==> config.mk <==
export PLATFORM = asap7
export DESIGN_NAME = sd_frame_rrarb_flat
export DESIGN_NICKNAME = d
export VERILOG_FILES = /design/src/rtl/sd_frame_rrarb_if.sv /design/src/rtl/sd_frame_rrarb.sv /design/src/flat_wrapper.sv
export SDC_FILE = /design/constraint.sdc
export NUM_CORES = 1
export LEC_CHECK = 0
export ABC_AREA = 1
export CORE_ASPECT_RATIO = 1.4
export CORE_MARGIN = 2
export CORE_UTILIZATION = 54
export CORNER = TC
export DETAILED_ROUTE_END_ITERATION = 6
export DONT_BUFFER_PORTS = 1
export PLACE_DENSITY = 0.81
export SLEW_MARGIN = 20
export SYNTH_ARGS = -nofsm -noshare
export SYNTH_HDL_FRONTEND = slang
export SYNTH_SLANG_ARGS = --single-unit
==> constraint.sdc <==
# times in ps, capacitances in fF
create_clock -name clk -period 670 [get_ports clk]
set_clock_uncertainty 10 [all_clocks]
set_input_delay 33.5 -clock clk [delete_from_list [all_inputs] [get_ports clk]]
set_output_delay 33.5 -clock clk [all_outputs]
set_load 5 [all_outputs]
==> src/rtl/sd_frame_rrarb_if.sv <==
// Frame-streaming bus bundle for the round-robin frame arbiter.
// The consumer-facing side carries one srdy/drdy handshake per requester
// plus frame delimiters. Requester i's data sits at c_data[i*width +: width].
// The producer-facing side carries the single arbitrated stream.
interface sd_frame_rrarb_if #(
    parameter int inputs = 4,
    parameter int width  = 8
);
    // Requester side
    logic [inputs-1:0]       c_srdy;
    logic [inputs-1:0]       c_fr_start;
    logic [inputs-1:0]       c_fr_end;
    logic [inputs*width-1:0] c_data;
    logic [inputs-1:0]       nc_drdy;

    // Downstream side
    logic                    np_srdy;
    logic                    np_fr_start;
    logic                    np_fr_end;
    logic [width-1:0]        np_data;
    logic                    p_drdy;

    // Arbiter view
    modport slave (
        input  c_srdy, c_fr_start, c_fr_end, c_data, p_drdy,
        output nc_drdy, np_srdy, np_fr_start, np_fr_end, np_data
    );

    // Environment view: drives the requesters and the downstream drain-ready
    modport master (
        output c_srdy, c_fr_start, c_fr_end, c_data, p_drdy,
        input  nc_drdy, np_srdy, np_fr_start, np_fr_end, np_data
    );
endinterface

==> src/rtl/sd_frame_rrarb.sv <==
// Round-robin frame arbiter.
// A requester wins by presenting a start beat. Its whole frame is then
// forwarded downstream. If the first beat stalls longer than g_max_count
// cycles, the frame is dropped and sunk instead. Non-start beats that
// arrive from requesters that do not hold the grant are stray data and are
// discarded.
module sd_frame_rrarb #(
    parameter int inputs = 4,
    parameter int width  = 8,
    parameter int cnt_sz = 3
) (
    input  logic              clk,
    input  logic              reset_n,
    input  logic [cnt_sz-1:0] g_max_count,
    sd_frame_rrarb_if.slave   bus,
    output logic [inputs-1:0] grant,
    output logic              drop_pulse
);

    localparam int IW = (inputs > 1) ? $clog2(inputs) : 1;

    typedef enum logic [1:0] {
        IDLE = 2'd0,   // no owner, arbitrating start beats
        WAIT = 2'd1,   // granted, first beat not yet accepted
        XFER = 2'd2,   // frame in flight downstream
        SINK = 2'd3    // frame being discarded after a timeout
    } state_t;

    state_t            state_q, state_d;
    logic [inputs-1:0] grant_q, grant_d;
    logic [IW-1:0]     gidx_q,  gidx_d;     // binary index of the grant owner
    logic [IW-1:0]     last_q,  last_d;     // last requester to finish a frame
    logic [cnt_sz-1:0] count_q, count_d;    // first-beat stall counter
    logic              drop_q,  drop_d;

    // Per-requester data lanes as an indexable array
    logic [width-1:0] lane_data [inputs];

    genvar gi;
    generate
        for (gi = 0; gi < inputs; gi++) begin : g_lane
            assign lane_data[gi] = bus.c_data[gi*width +: width];
        end
    endgenerate

    // Signals of the current grant owner
    logic             g_srdy;
    logic             g_start;
    logic             g_end;
    logic [width-1:0] g_data;

    assign g_srdy  = bus.c_srdy[gidx_q];
    assign g_start = bus.c_fr_start[gidx_q];
    assign g_end   = bus.c_fr_end[gidx_q];
    assign g_data  = lane_data[gidx_q];

    // Stray beats: valid but not a frame start. They are discarded, except
    // from the owner, whose beats are handled by the state machine.
    logic [inputs-1:0] stray;
    assign stray = bus.c_srdy & ~bus.c_fr_start;

    // Round-robin pick among requesters offering a start beat, nearest to last+1
    logic [inputs-1:0] cand;
    logic              rr_found;
    logic [IW-1:0]     rr_idx;
    logic [IW-1:0]     probe_idx;

    // Scan from the farthest offset down to the nearest; the nearest hit wins
    always_comb begin
        cand      = bus.c_srdy & bus.c_fr_start;
        rr_found  = 1'b0;
        rr_idx    = '0;
        probe_idx = '0;
        for (int k = inputs; k >= 1; k--) begin
            probe_idx = IW'((int'(last_q) + k) % inputs);
            if (cand[probe_idx]) begin
                rr_found = 1'b1;
                rr_idx   = probe_idx;
            end
        end
    end

    logic [inputs-1:0] nc_drdy_c;
    logic              np_srdy_c;
    logic              np_fr_start_c;
    logic              np_fr_end_c;
    logic              g_xfer;

    assign g_xfer = g_srdy & bus.p_drdy;

    // Next-state, grant bookkeeping and combinational handshake outputs
    always_comb begin
        state_d       = state_q;
        grant_d       = grant_q;
        gidx_d        = gidx_q;
        last_d        = last_q;
        count_d       = count_q;
        drop_d        = 1'b0;
        np_srdy_c     = 1'b0;
        np_fr_start_c = 1'b0;
        np_fr_end_c   = 1'b0;
        // grant_q is zero in IDLE, so this also covers "sink all strays" there
        nc_drdy_c     = stray & ~grant_q;

        case (state_q)
            IDLE: begin
                if (rr_found) begin
                    state_d         = WAIT;
                    gidx_d          = rr_idx;
                    grant_d         = '0;
                    grant_d[rr_idx] = 1'b1;
                    count_d         = '0;
                end
            end

            WAIT: begin
                np_srdy_c         = g_srdy;
                np_fr_start_c     = g_start;
                np_fr_end_c       = g_end;
                nc_drdy_c[gidx_q] = bus.p_drdy;
                if (g_xfer) begin
                    if (g_end) begin
                        state_d = IDLE;
                        last_d  = gidx_q;
                        grant_d = '0;
                    end else begin
                        state_d = XFER;
                    end
                end else if (g_srdy) begin
                    // Downstream stalled on the first beat: count, then drop
                    if (count_q >= g_max_count) begin
                        nc_drdy_c[gidx_q] = 1'b1;
                        drop_d            = 1'b1;
                        if (g_end) begin
                            state_d = IDLE;
                            last_d  = gidx_q;
                            grant_d = '0;
                        end else begin
                            state_d = SINK;
                        end
                    end else if (count_q != {cnt_sz{1'b1}}) begin
                        count_d = count_q + 1'b1;
                    end
                end
            end

            XFER: begin
                // Once a frame is under way it is never dropped; stalls just hold
                np_srdy_c         = g_srdy;
                np_fr_start_c     = g_start;
                np_fr_end_c       = g_end;
                nc_drdy_c[gidx_q] = bus.p_drdy;
                if (g_xfer && g_end) begin
                    state_d = IDLE;
                    last_d  = gidx_q;
                    grant_d = '0;
                end
            end

            SINK: begin
                nc_drdy_c[gidx_q] = 1'b1;
                if (g_srdy && g_end) begin
                    state_d = IDLE;
                    last_d  = gidx_q;
                    grant_d = '0;
                end
            end

            default: begin
                state_d = IDLE;
                grant_d = '0;
            end
        endcase
    end

    // State registers; reset leaves requester 0 first in line
    always_ff @(posedge clk or negedge reset_n) begin
        if (!reset_n) begin
            state_q <= IDLE;
            grant_q <= '0;
            gidx_q  <= '0;
            last_q  <= IW'(inputs - 1);
            count_q <= '0;
            drop_q  <= 1'b0;
        end else begin
            state_q <= state_d;
            grant_q <= grant_d;
            gidx_q  <= gidx_d;
            last_q  <= last_d;
            count_q <= count_d;
            drop_q  <= drop_d;
        end
    end

    assign bus.nc_drdy     = nc_drdy_c;
    assign bus.np_srdy     = np_srdy_c;
    assign bus.np_fr_start = np_fr_start_c;
    assign bus.np_fr_end   = np_fr_end_c;
    assign bus.np_data     = g_data;
    assign grant           = grant_q;
    assign drop_pulse      = drop_q;

endmodule

==> src/flat_wrapper.sv <==
// flat-port wrapper written by rule: the top's interface ports become plain ports
module sd_frame_rrarb_flat 
#(
    parameter int inputs = 4,
    parameter int width  = 8,
    parameter int cnt_sz = 3
)
  (clk, reset_n, g_max_count, grant, drop_pulse, bus_c_srdy, bus_c_fr_start, bus_c_fr_end, bus_c_data, bus_p_drdy, bus_nc_drdy, bus_np_srdy, bus_np_fr_start, bus_np_fr_end, bus_np_data);
  sd_frame_rrarb_if #(.inputs(inputs), .width(width)) bus_i ();
  input  logic clk;
  input  logic reset_n;
  input  logic [cnt_sz-1:0] g_max_count;
  output logic [inputs-1:0] grant;
  output logic drop_pulse;
  input wire logic [$bits(bus_i.c_srdy)-1:0] bus_c_srdy;
  input wire logic [$bits(bus_i.c_fr_start)-1:0] bus_c_fr_start;
  input wire logic [$bits(bus_i.c_fr_end)-1:0] bus_c_fr_end;
  input wire logic [$bits(bus_i.c_data)-1:0] bus_c_data;
  input wire logic [$bits(bus_i.p_drdy)-1:0] bus_p_drdy;
  output wire logic [$bits(bus_i.nc_drdy)-1:0] bus_nc_drdy;
  output wire logic [$bits(bus_i.np_srdy)-1:0] bus_np_srdy;
  output wire logic [$bits(bus_i.np_fr_start)-1:0] bus_np_fr_start;
  output wire logic [$bits(bus_i.np_fr_end)-1:0] bus_np_fr_end;
  output wire logic [$bits(bus_i.np_data)-1:0] bus_np_data;
  assign bus_i.c_srdy = bus_c_srdy;
  assign bus_i.c_fr_start = bus_c_fr_start;
  assign bus_i.c_fr_end = bus_c_fr_end;
  assign bus_i.c_data = bus_c_data;
  assign bus_i.p_drdy = bus_p_drdy;
  assign bus_nc_drdy = bus_i.nc_drdy;
  assign bus_np_srdy = bus_i.np_srdy;
  assign bus_np_fr_start = bus_i.np_fr_start;
  assign bus_np_fr_end = bus_i.np_fr_end;
  assign bus_np_data = bus_i.np_data;
  sd_frame_rrarb #(.inputs(inputs), .width(width), .cnt_sz(cnt_sz)) u_core (.clk(clk), .reset_n(reset_n), .g_max_count(g_max_count), .bus(bus_i), .grant(grant), .drop_pulse(drop_pulse));
endmodule
# --- Word-level counts from Yosys, hierarchy flattened ---
# Index checks and enable logic that the tools add are counted.
op_classes:
  n_reduce_logical: 12
  mux: 71
  bitwise_logic: 9
  eq_ne: 13
  magnitude_cmp: 10
  addsub: 5
op_table:
  columns: ["operator", "n"]
  rows:
  - ["$mux W4", 10]
  - ["$mux W2", 18]
  - ["$mux W1", 20]
  - ["$lt A2 B3 Y1 const B", 6]
  - ["$bmux W8 S2", 1]
  - ["$mux W8", 2]
  - ["$pmux W4 S4", 1]
  - ["$mux W3", 5]
  - ["$bmux W1 S2", 7]
  - ["$and A4 B4 Y4", 3]
  - ["$pmux W4 S3", 1]
  - ["$ne A2 B1 Y1 const B", 5]
  - ["$reduce_and A5 Y1", 2]
  - ["$not A4 Y4", 2]
  - ["$or A4 B4 Y4", 2]
  - ["$pmux W2 S4", 1]
  - ["$ne A3 B1 Y1 const B", 2]
  - ["$pmux W2 S3", 1]
  - ["$pmux W3 S2", 1]
  - ["$reduce_and A6 Y1", 1]
  - ["$add A2 B1 Y2 const B", 2]
  - ["$add A2 B2 Y2 const B", 2]
  - ["$bwmux W4", 1]
  - ["$demux W1 S2", 2]
  - ["other kinds (16)", 22]
totals:
  register_bits: 14
  wordCells: 126

# --- Longest topological paths before layout ---
logic_depth:
  depth_word: 13
  ltp_mapped: 10

# --- Least setup slack after synthesis ---
# Ideal clock, no wire load.
synth_path:
  path_type: "reg-to-output"
  startpoint: "register u_core.gidx_q[0]"
  endpoint: "output port bus_nc_drdy[0]"
  slack_ps: 371.4
  arrival_ps: 255.1
  required_time_ps: 626.5
  path_buffers: 0
  stages_incl_launch_ff: 8
  cell_sequence: "DFFASRHQNx1 AND2x2 OAI21x1 NAND2x2 AND2x2 NAND2x1 AND3x1 AOI21x1"
synth_between:
  elab_chain_len: 10
synth_rtl:
  columns: ["item", "line_no", "source"]
  rows:
  - ["from (decl)", "sd_frame_rrarb.sv:31", "logic [IW-1:0] gidx_q, gidx_d;"]
  - ["from (signal assigned)", "sd_frame_rrarb.sv:188", "gidx_q <= gidx_d;"]
  - ["$lt A2 B3 Y1 (not written as such) / $ge A2 B1 Y1 (equally long branches)", null, null]
  - ["$logic_and A1 B1 Y1 (not written as such)", null, null]
  - ["$mux W1 (not written as such)", null, null]
  - ["$demux W1 S2", null, null]
  - ["$bwmux W4", "sd_frame_rrarb.sv:120, sd_frame_rrarb.sv:152", null]
  - ["$or A4 B4 Y4 (no source line)", null, null]
  - ["$mux W4", "sd_frame_rrarb.sv:131", "if (count_q >= g_max_count) begin"]
  - ["$mux W4", "sd_frame_rrarb.sv:129", "end else if (g_srdy) begin"]
  - ["$mux W4", "sd_frame_rrarb.sv:121", "if (g_xfer) begin"]
  - ["$pmux W4 S3 *", "sd_frame_rrarb.sv:105", "case (state_q)"]
  - ["to (decl)", "flat_wrapper.sv:20", "output wire logic [$bits(bus_i.nc_drdy)-1:0] bus_nc_drdy;"]
# Every way passes the cells marked *; elsewhere a longest branch is shown, timed or not. The select of a mux whose other input is x is not followed.

# --- Final worst setup path ---
layout_path:
  startpoint: "register u_core.gidx_q[0]"
  endpoint: "output port bus_nc_drdy[3]"
# Same word-level chain as after synthesis.

==> flow_metrics.py <==
metrics = {
    "placement": {
        "gp_congestion": 0.544,
        "io_buffers": 0,
        "postPlaceCellArea_sq_um": 29.6,
        "dp_hpwl_um": 583,
    },
    "routing": {
        "wl_um": 669,
        "ant_nets": 0,
        "drt_iter0_drc": 51,
        "first_pass_iters": 2,
        "wl_m3_um": 347,
        "vias": 2132,
        "routed-wl-m4_um": 83,
        "avgRoutedWirePerCell_um": 2.08,
        "drc": 0,
        "vias_per_cell": 6.64,
        "wl_m2_um": 195,
    },
    "die": {
        "die-area_sq_um": 126,
        "core-area_sq_um": 50.2,
        "dieWidth_um": 10.1,
        "die_h_um": 12.5,
        "rows": 31,
        "pin_count": 70,
        "start_util_pct": 56.0,
    },
    "timing": {
        "setup_tns_ps": 0,
        "drv_slew": 0,
        "period_minus_slack_ps": 418,
        "tightest_slew_ps": 159,
        "rsz0062_at_grt": "no",
        "setup_viol": 0,
        "fin_crit_sh_pct": 62.3,
        "slew-limit-headroom_pct": 50.3,
        "fmax_mhz": 2390,
        "final-hold-violation-count": 0,
    },
    "clocking": {
        "cts_tree": "built",
        "clk_pin_slew_ps": 27,
        "cts-root-buf": "BUFx2",
        "htreeDepth": 1,
        "cts_setup_buffers": 0,
        "cts_inserted_buffers": 3,
        "insertion_delay_ps": 44,
        "clkSinkCount": 14,
        "cts_buffer_depth": 2,
    },
    "setup_path": {
        "path_class": "reg -> out",
        "crit_required_ps": 627,
        "cp_top_family": "simple AND/OR/NAND/NOR gates",
        "critPathMaxStageDelay_ps": 118,
        "endpoint_kind": "primary output",
        "cpMaxStageDelayCell": "DFFASRHQNx1",
        "path_common_cell": "AND2x2",
        "crit_arrival_ps": 374,
        "critPathMaxFanout": 15,
        "crit_chain": "AND2x2 > OAI21x1 > NAND2x2 > AND2x2 > NAND2x1 > AND3x1 > AOI21x1",
        "cp-start-kind": "register",
        "crit_buf_inv": 0,
    },
    "cells_and_area": {
        "design_area_sq_um": 30.5,
        "fillCellCount": 285,
        "most-common-layout-cells": "34 x OAI21x1, 33 x INVx1, 31 x AOI21x1",
        "postLayoutCoreUtil_pct": 60.8,
        "diodes": 0,
        "syn_to_final_growth_pct": 8.62,
        "final_common_cell": "OAI21x1",
        "final_nets": 310,
        "drive_gt1_share_pct": 17.0,
    },
    "grt": {
        "globalRouteOverflowTotal": 0,
        "grt_max_degree": 16,
        "first_global_vias": 2073,
        "grt_pass1_wl_mm": 1.04,
        "grtUsageTotal_pct": 6.39,
    },
    "synth": {
        "avgSynthCellArea_sq_um": 0.116,
        "synth_cell_type_count": 29,
        "synth.cell_area_sq_um": 28.1,
        "yosysWarnings": 1,
        "ys_ff_latch": 14,
        "syn_inst": 243,
        "synth-seq-area-share_pct": 18.9,
    },
    "power_and_ir_drop": {
        "p_leak_nw": 18.8,
        "ir_drop_mv": 2.14,
        "powerDensity_mw_per_mm2": 11800,
    },
    "min_path": {
        "hp-class": "in -> reg",
    },
    "run_status": {
        "status": "finished, final reports clean",
    },
    "job": {
        "cap_violations": 0,
    },
}
-- registers in the layout (all words and copies together), names as in the netlist --
name and cells:
u_core.drop_pulse 1, u_core.count_q 3, u_core.last_q 2, u_core.grant 4, u_core.gidx_q 2, u_core.state_q 2
-- final timing paths --
check	slack, ps	start	to	cells past startpoint
max in group asynchronous	578	reset_n	u_core.gidx_q[0]$_DFFE_PN0P_	5
min in group asynchronous	15	reset_n	u_core.last_q[0]$_DFFE_PN1P_	4
hold / removal	4	bus_p_drdy	u_core.drop_pulse$_DFF_PN0_	3
hold reg to reg	58	u_core.count_q[2]$_DFFE_PN0P_	u_core.count_q[2]$_DFFE_PN0P_	1
setup reg to reg	290	u_core.last_q[0]$_DFFE_PN1P_	u_core.grant[2]$_DFFE_PN0P_	9
setup / recovery	252	u_core.gidx_q[0]$_DFFE_PN0P_	bus_nc_drdy[3]	7
-- cells by family after synthesis --
kind of cell           Yosys count  synth area share (%)
AO/OA/AOI/OAI                   96                  41.2
flip-flops                      14                  18.9
buffers and inverters           47                  9.55
XOR/XNOR                         2                  1.14
AND/OR/NAND/NOR                 83                  29.1
other                            1                 0.156
-- power breakdown --
group | switching (mW) | leakage [nW] | internal, mW
clock network | 0.00813 | 0.443 | 0.00957
registers | 0.0242 | 2.26 | 0.0357
logic | 0.191 | 16.1 | 0.0903
-- per-stage QoR --
step | total power, mW | hold WS, ps | worst slack [ps] | instances
2_1_floorplan | 0.323 | -3.17 | 371 | 256
3_3_place_gp | 0.340 | -1.84 | 300 | 310
3_5_place_dp | 0.342 | -1.52 | 295 | 310
4_1_cts | 0.361 | 2.88 | 252 | 321
5_1_grt | 0.375 | 3.56 | 240 | 321
6_report | 0.359 | 3.61 | 252 | 321
-- repair_timing --
item                                   in CTS  in global routing
hold buffers                                7                  0
endpoints found under the hold margin      15                  0
gates resized for setup                     0                  0
setup endpoints to repair                   0                  0
-- synthesized netlist by cell type --
cell / instances / area [sq um]
AND2x2: 12 / 1.05
AND2x4: 1 / 0.146
AND3x1: 3 / 0.262
AO21x1: 3 / 0.262
AO221x1: 8 / 1.17
AO22x1: 10 / 1.31
AOI21x1: 31 / 3.62
AOI22x1: 3 / 0.437
BUFx2: 3 / 0.219
BUFx3: 1 / 0.0875
BUFx4f: 1 / 0.117
BUFx6f: 3 / 0.437
DFFASRHQNx1: 14 / 5.31
INVx1: 33 / 1.44
INVx2: 4 / 0.233
INVx3: 2 / 0.146
NAND2x1: 19 / 1.66
NAND2x2: 5 / 0.729
NAND3x1: 5 / 0.802
NOR2x1: 30 / 2.62
NOR2x2: 2 / 0.292
NOR3x1: 1 / 0.160
OA21x2: 5 / 0.510
OAI21x1: 34 / 3.97
OAI22x1: 2 / 0.292
OR3x1: 5 / 0.437
TIEHIx1: 1 / 0.0437
XNOR2x2: 1 / 0.160
XOR2x2: 1 / 0.160
-- area by class of cell --
class / count / area [sq um] / area share, %
tap: 62 / 1.81 / 5.93
tie: 14 / 0.612 / 2.01
inverter: 39 / 1.82 / 5.98
timing repair buffer: 7 / 0.510 / 1.67
sequential: 14 / 5.31 / 17.4
clock buffer: 4 / 0.394 / 1.29
multi-input combinational: 181 / 20.0 / 65.7
-- routing by layer --
layer	up-vias	global-route usage, %	share of wire, %
M1	839	-	-
M4	43	2.63	12
M7	-	0	0
M2	1110	11.0	29
M3	140	14.5	52
M5	0	2.80	6.4
M6	0	0	0
-- worst register-to-register path: stages (launching register included) --
cell	delay (ps)
DFFASRHQNx1	124
INVx3	58
NOR2x1	32
NOR2x1	27
NAND2x1	19
NOR3x1	20
NOR2x2	25
INVx3	20
OAI21x1	14
OAI21x1	11
(Power assumes the default switching activity.)
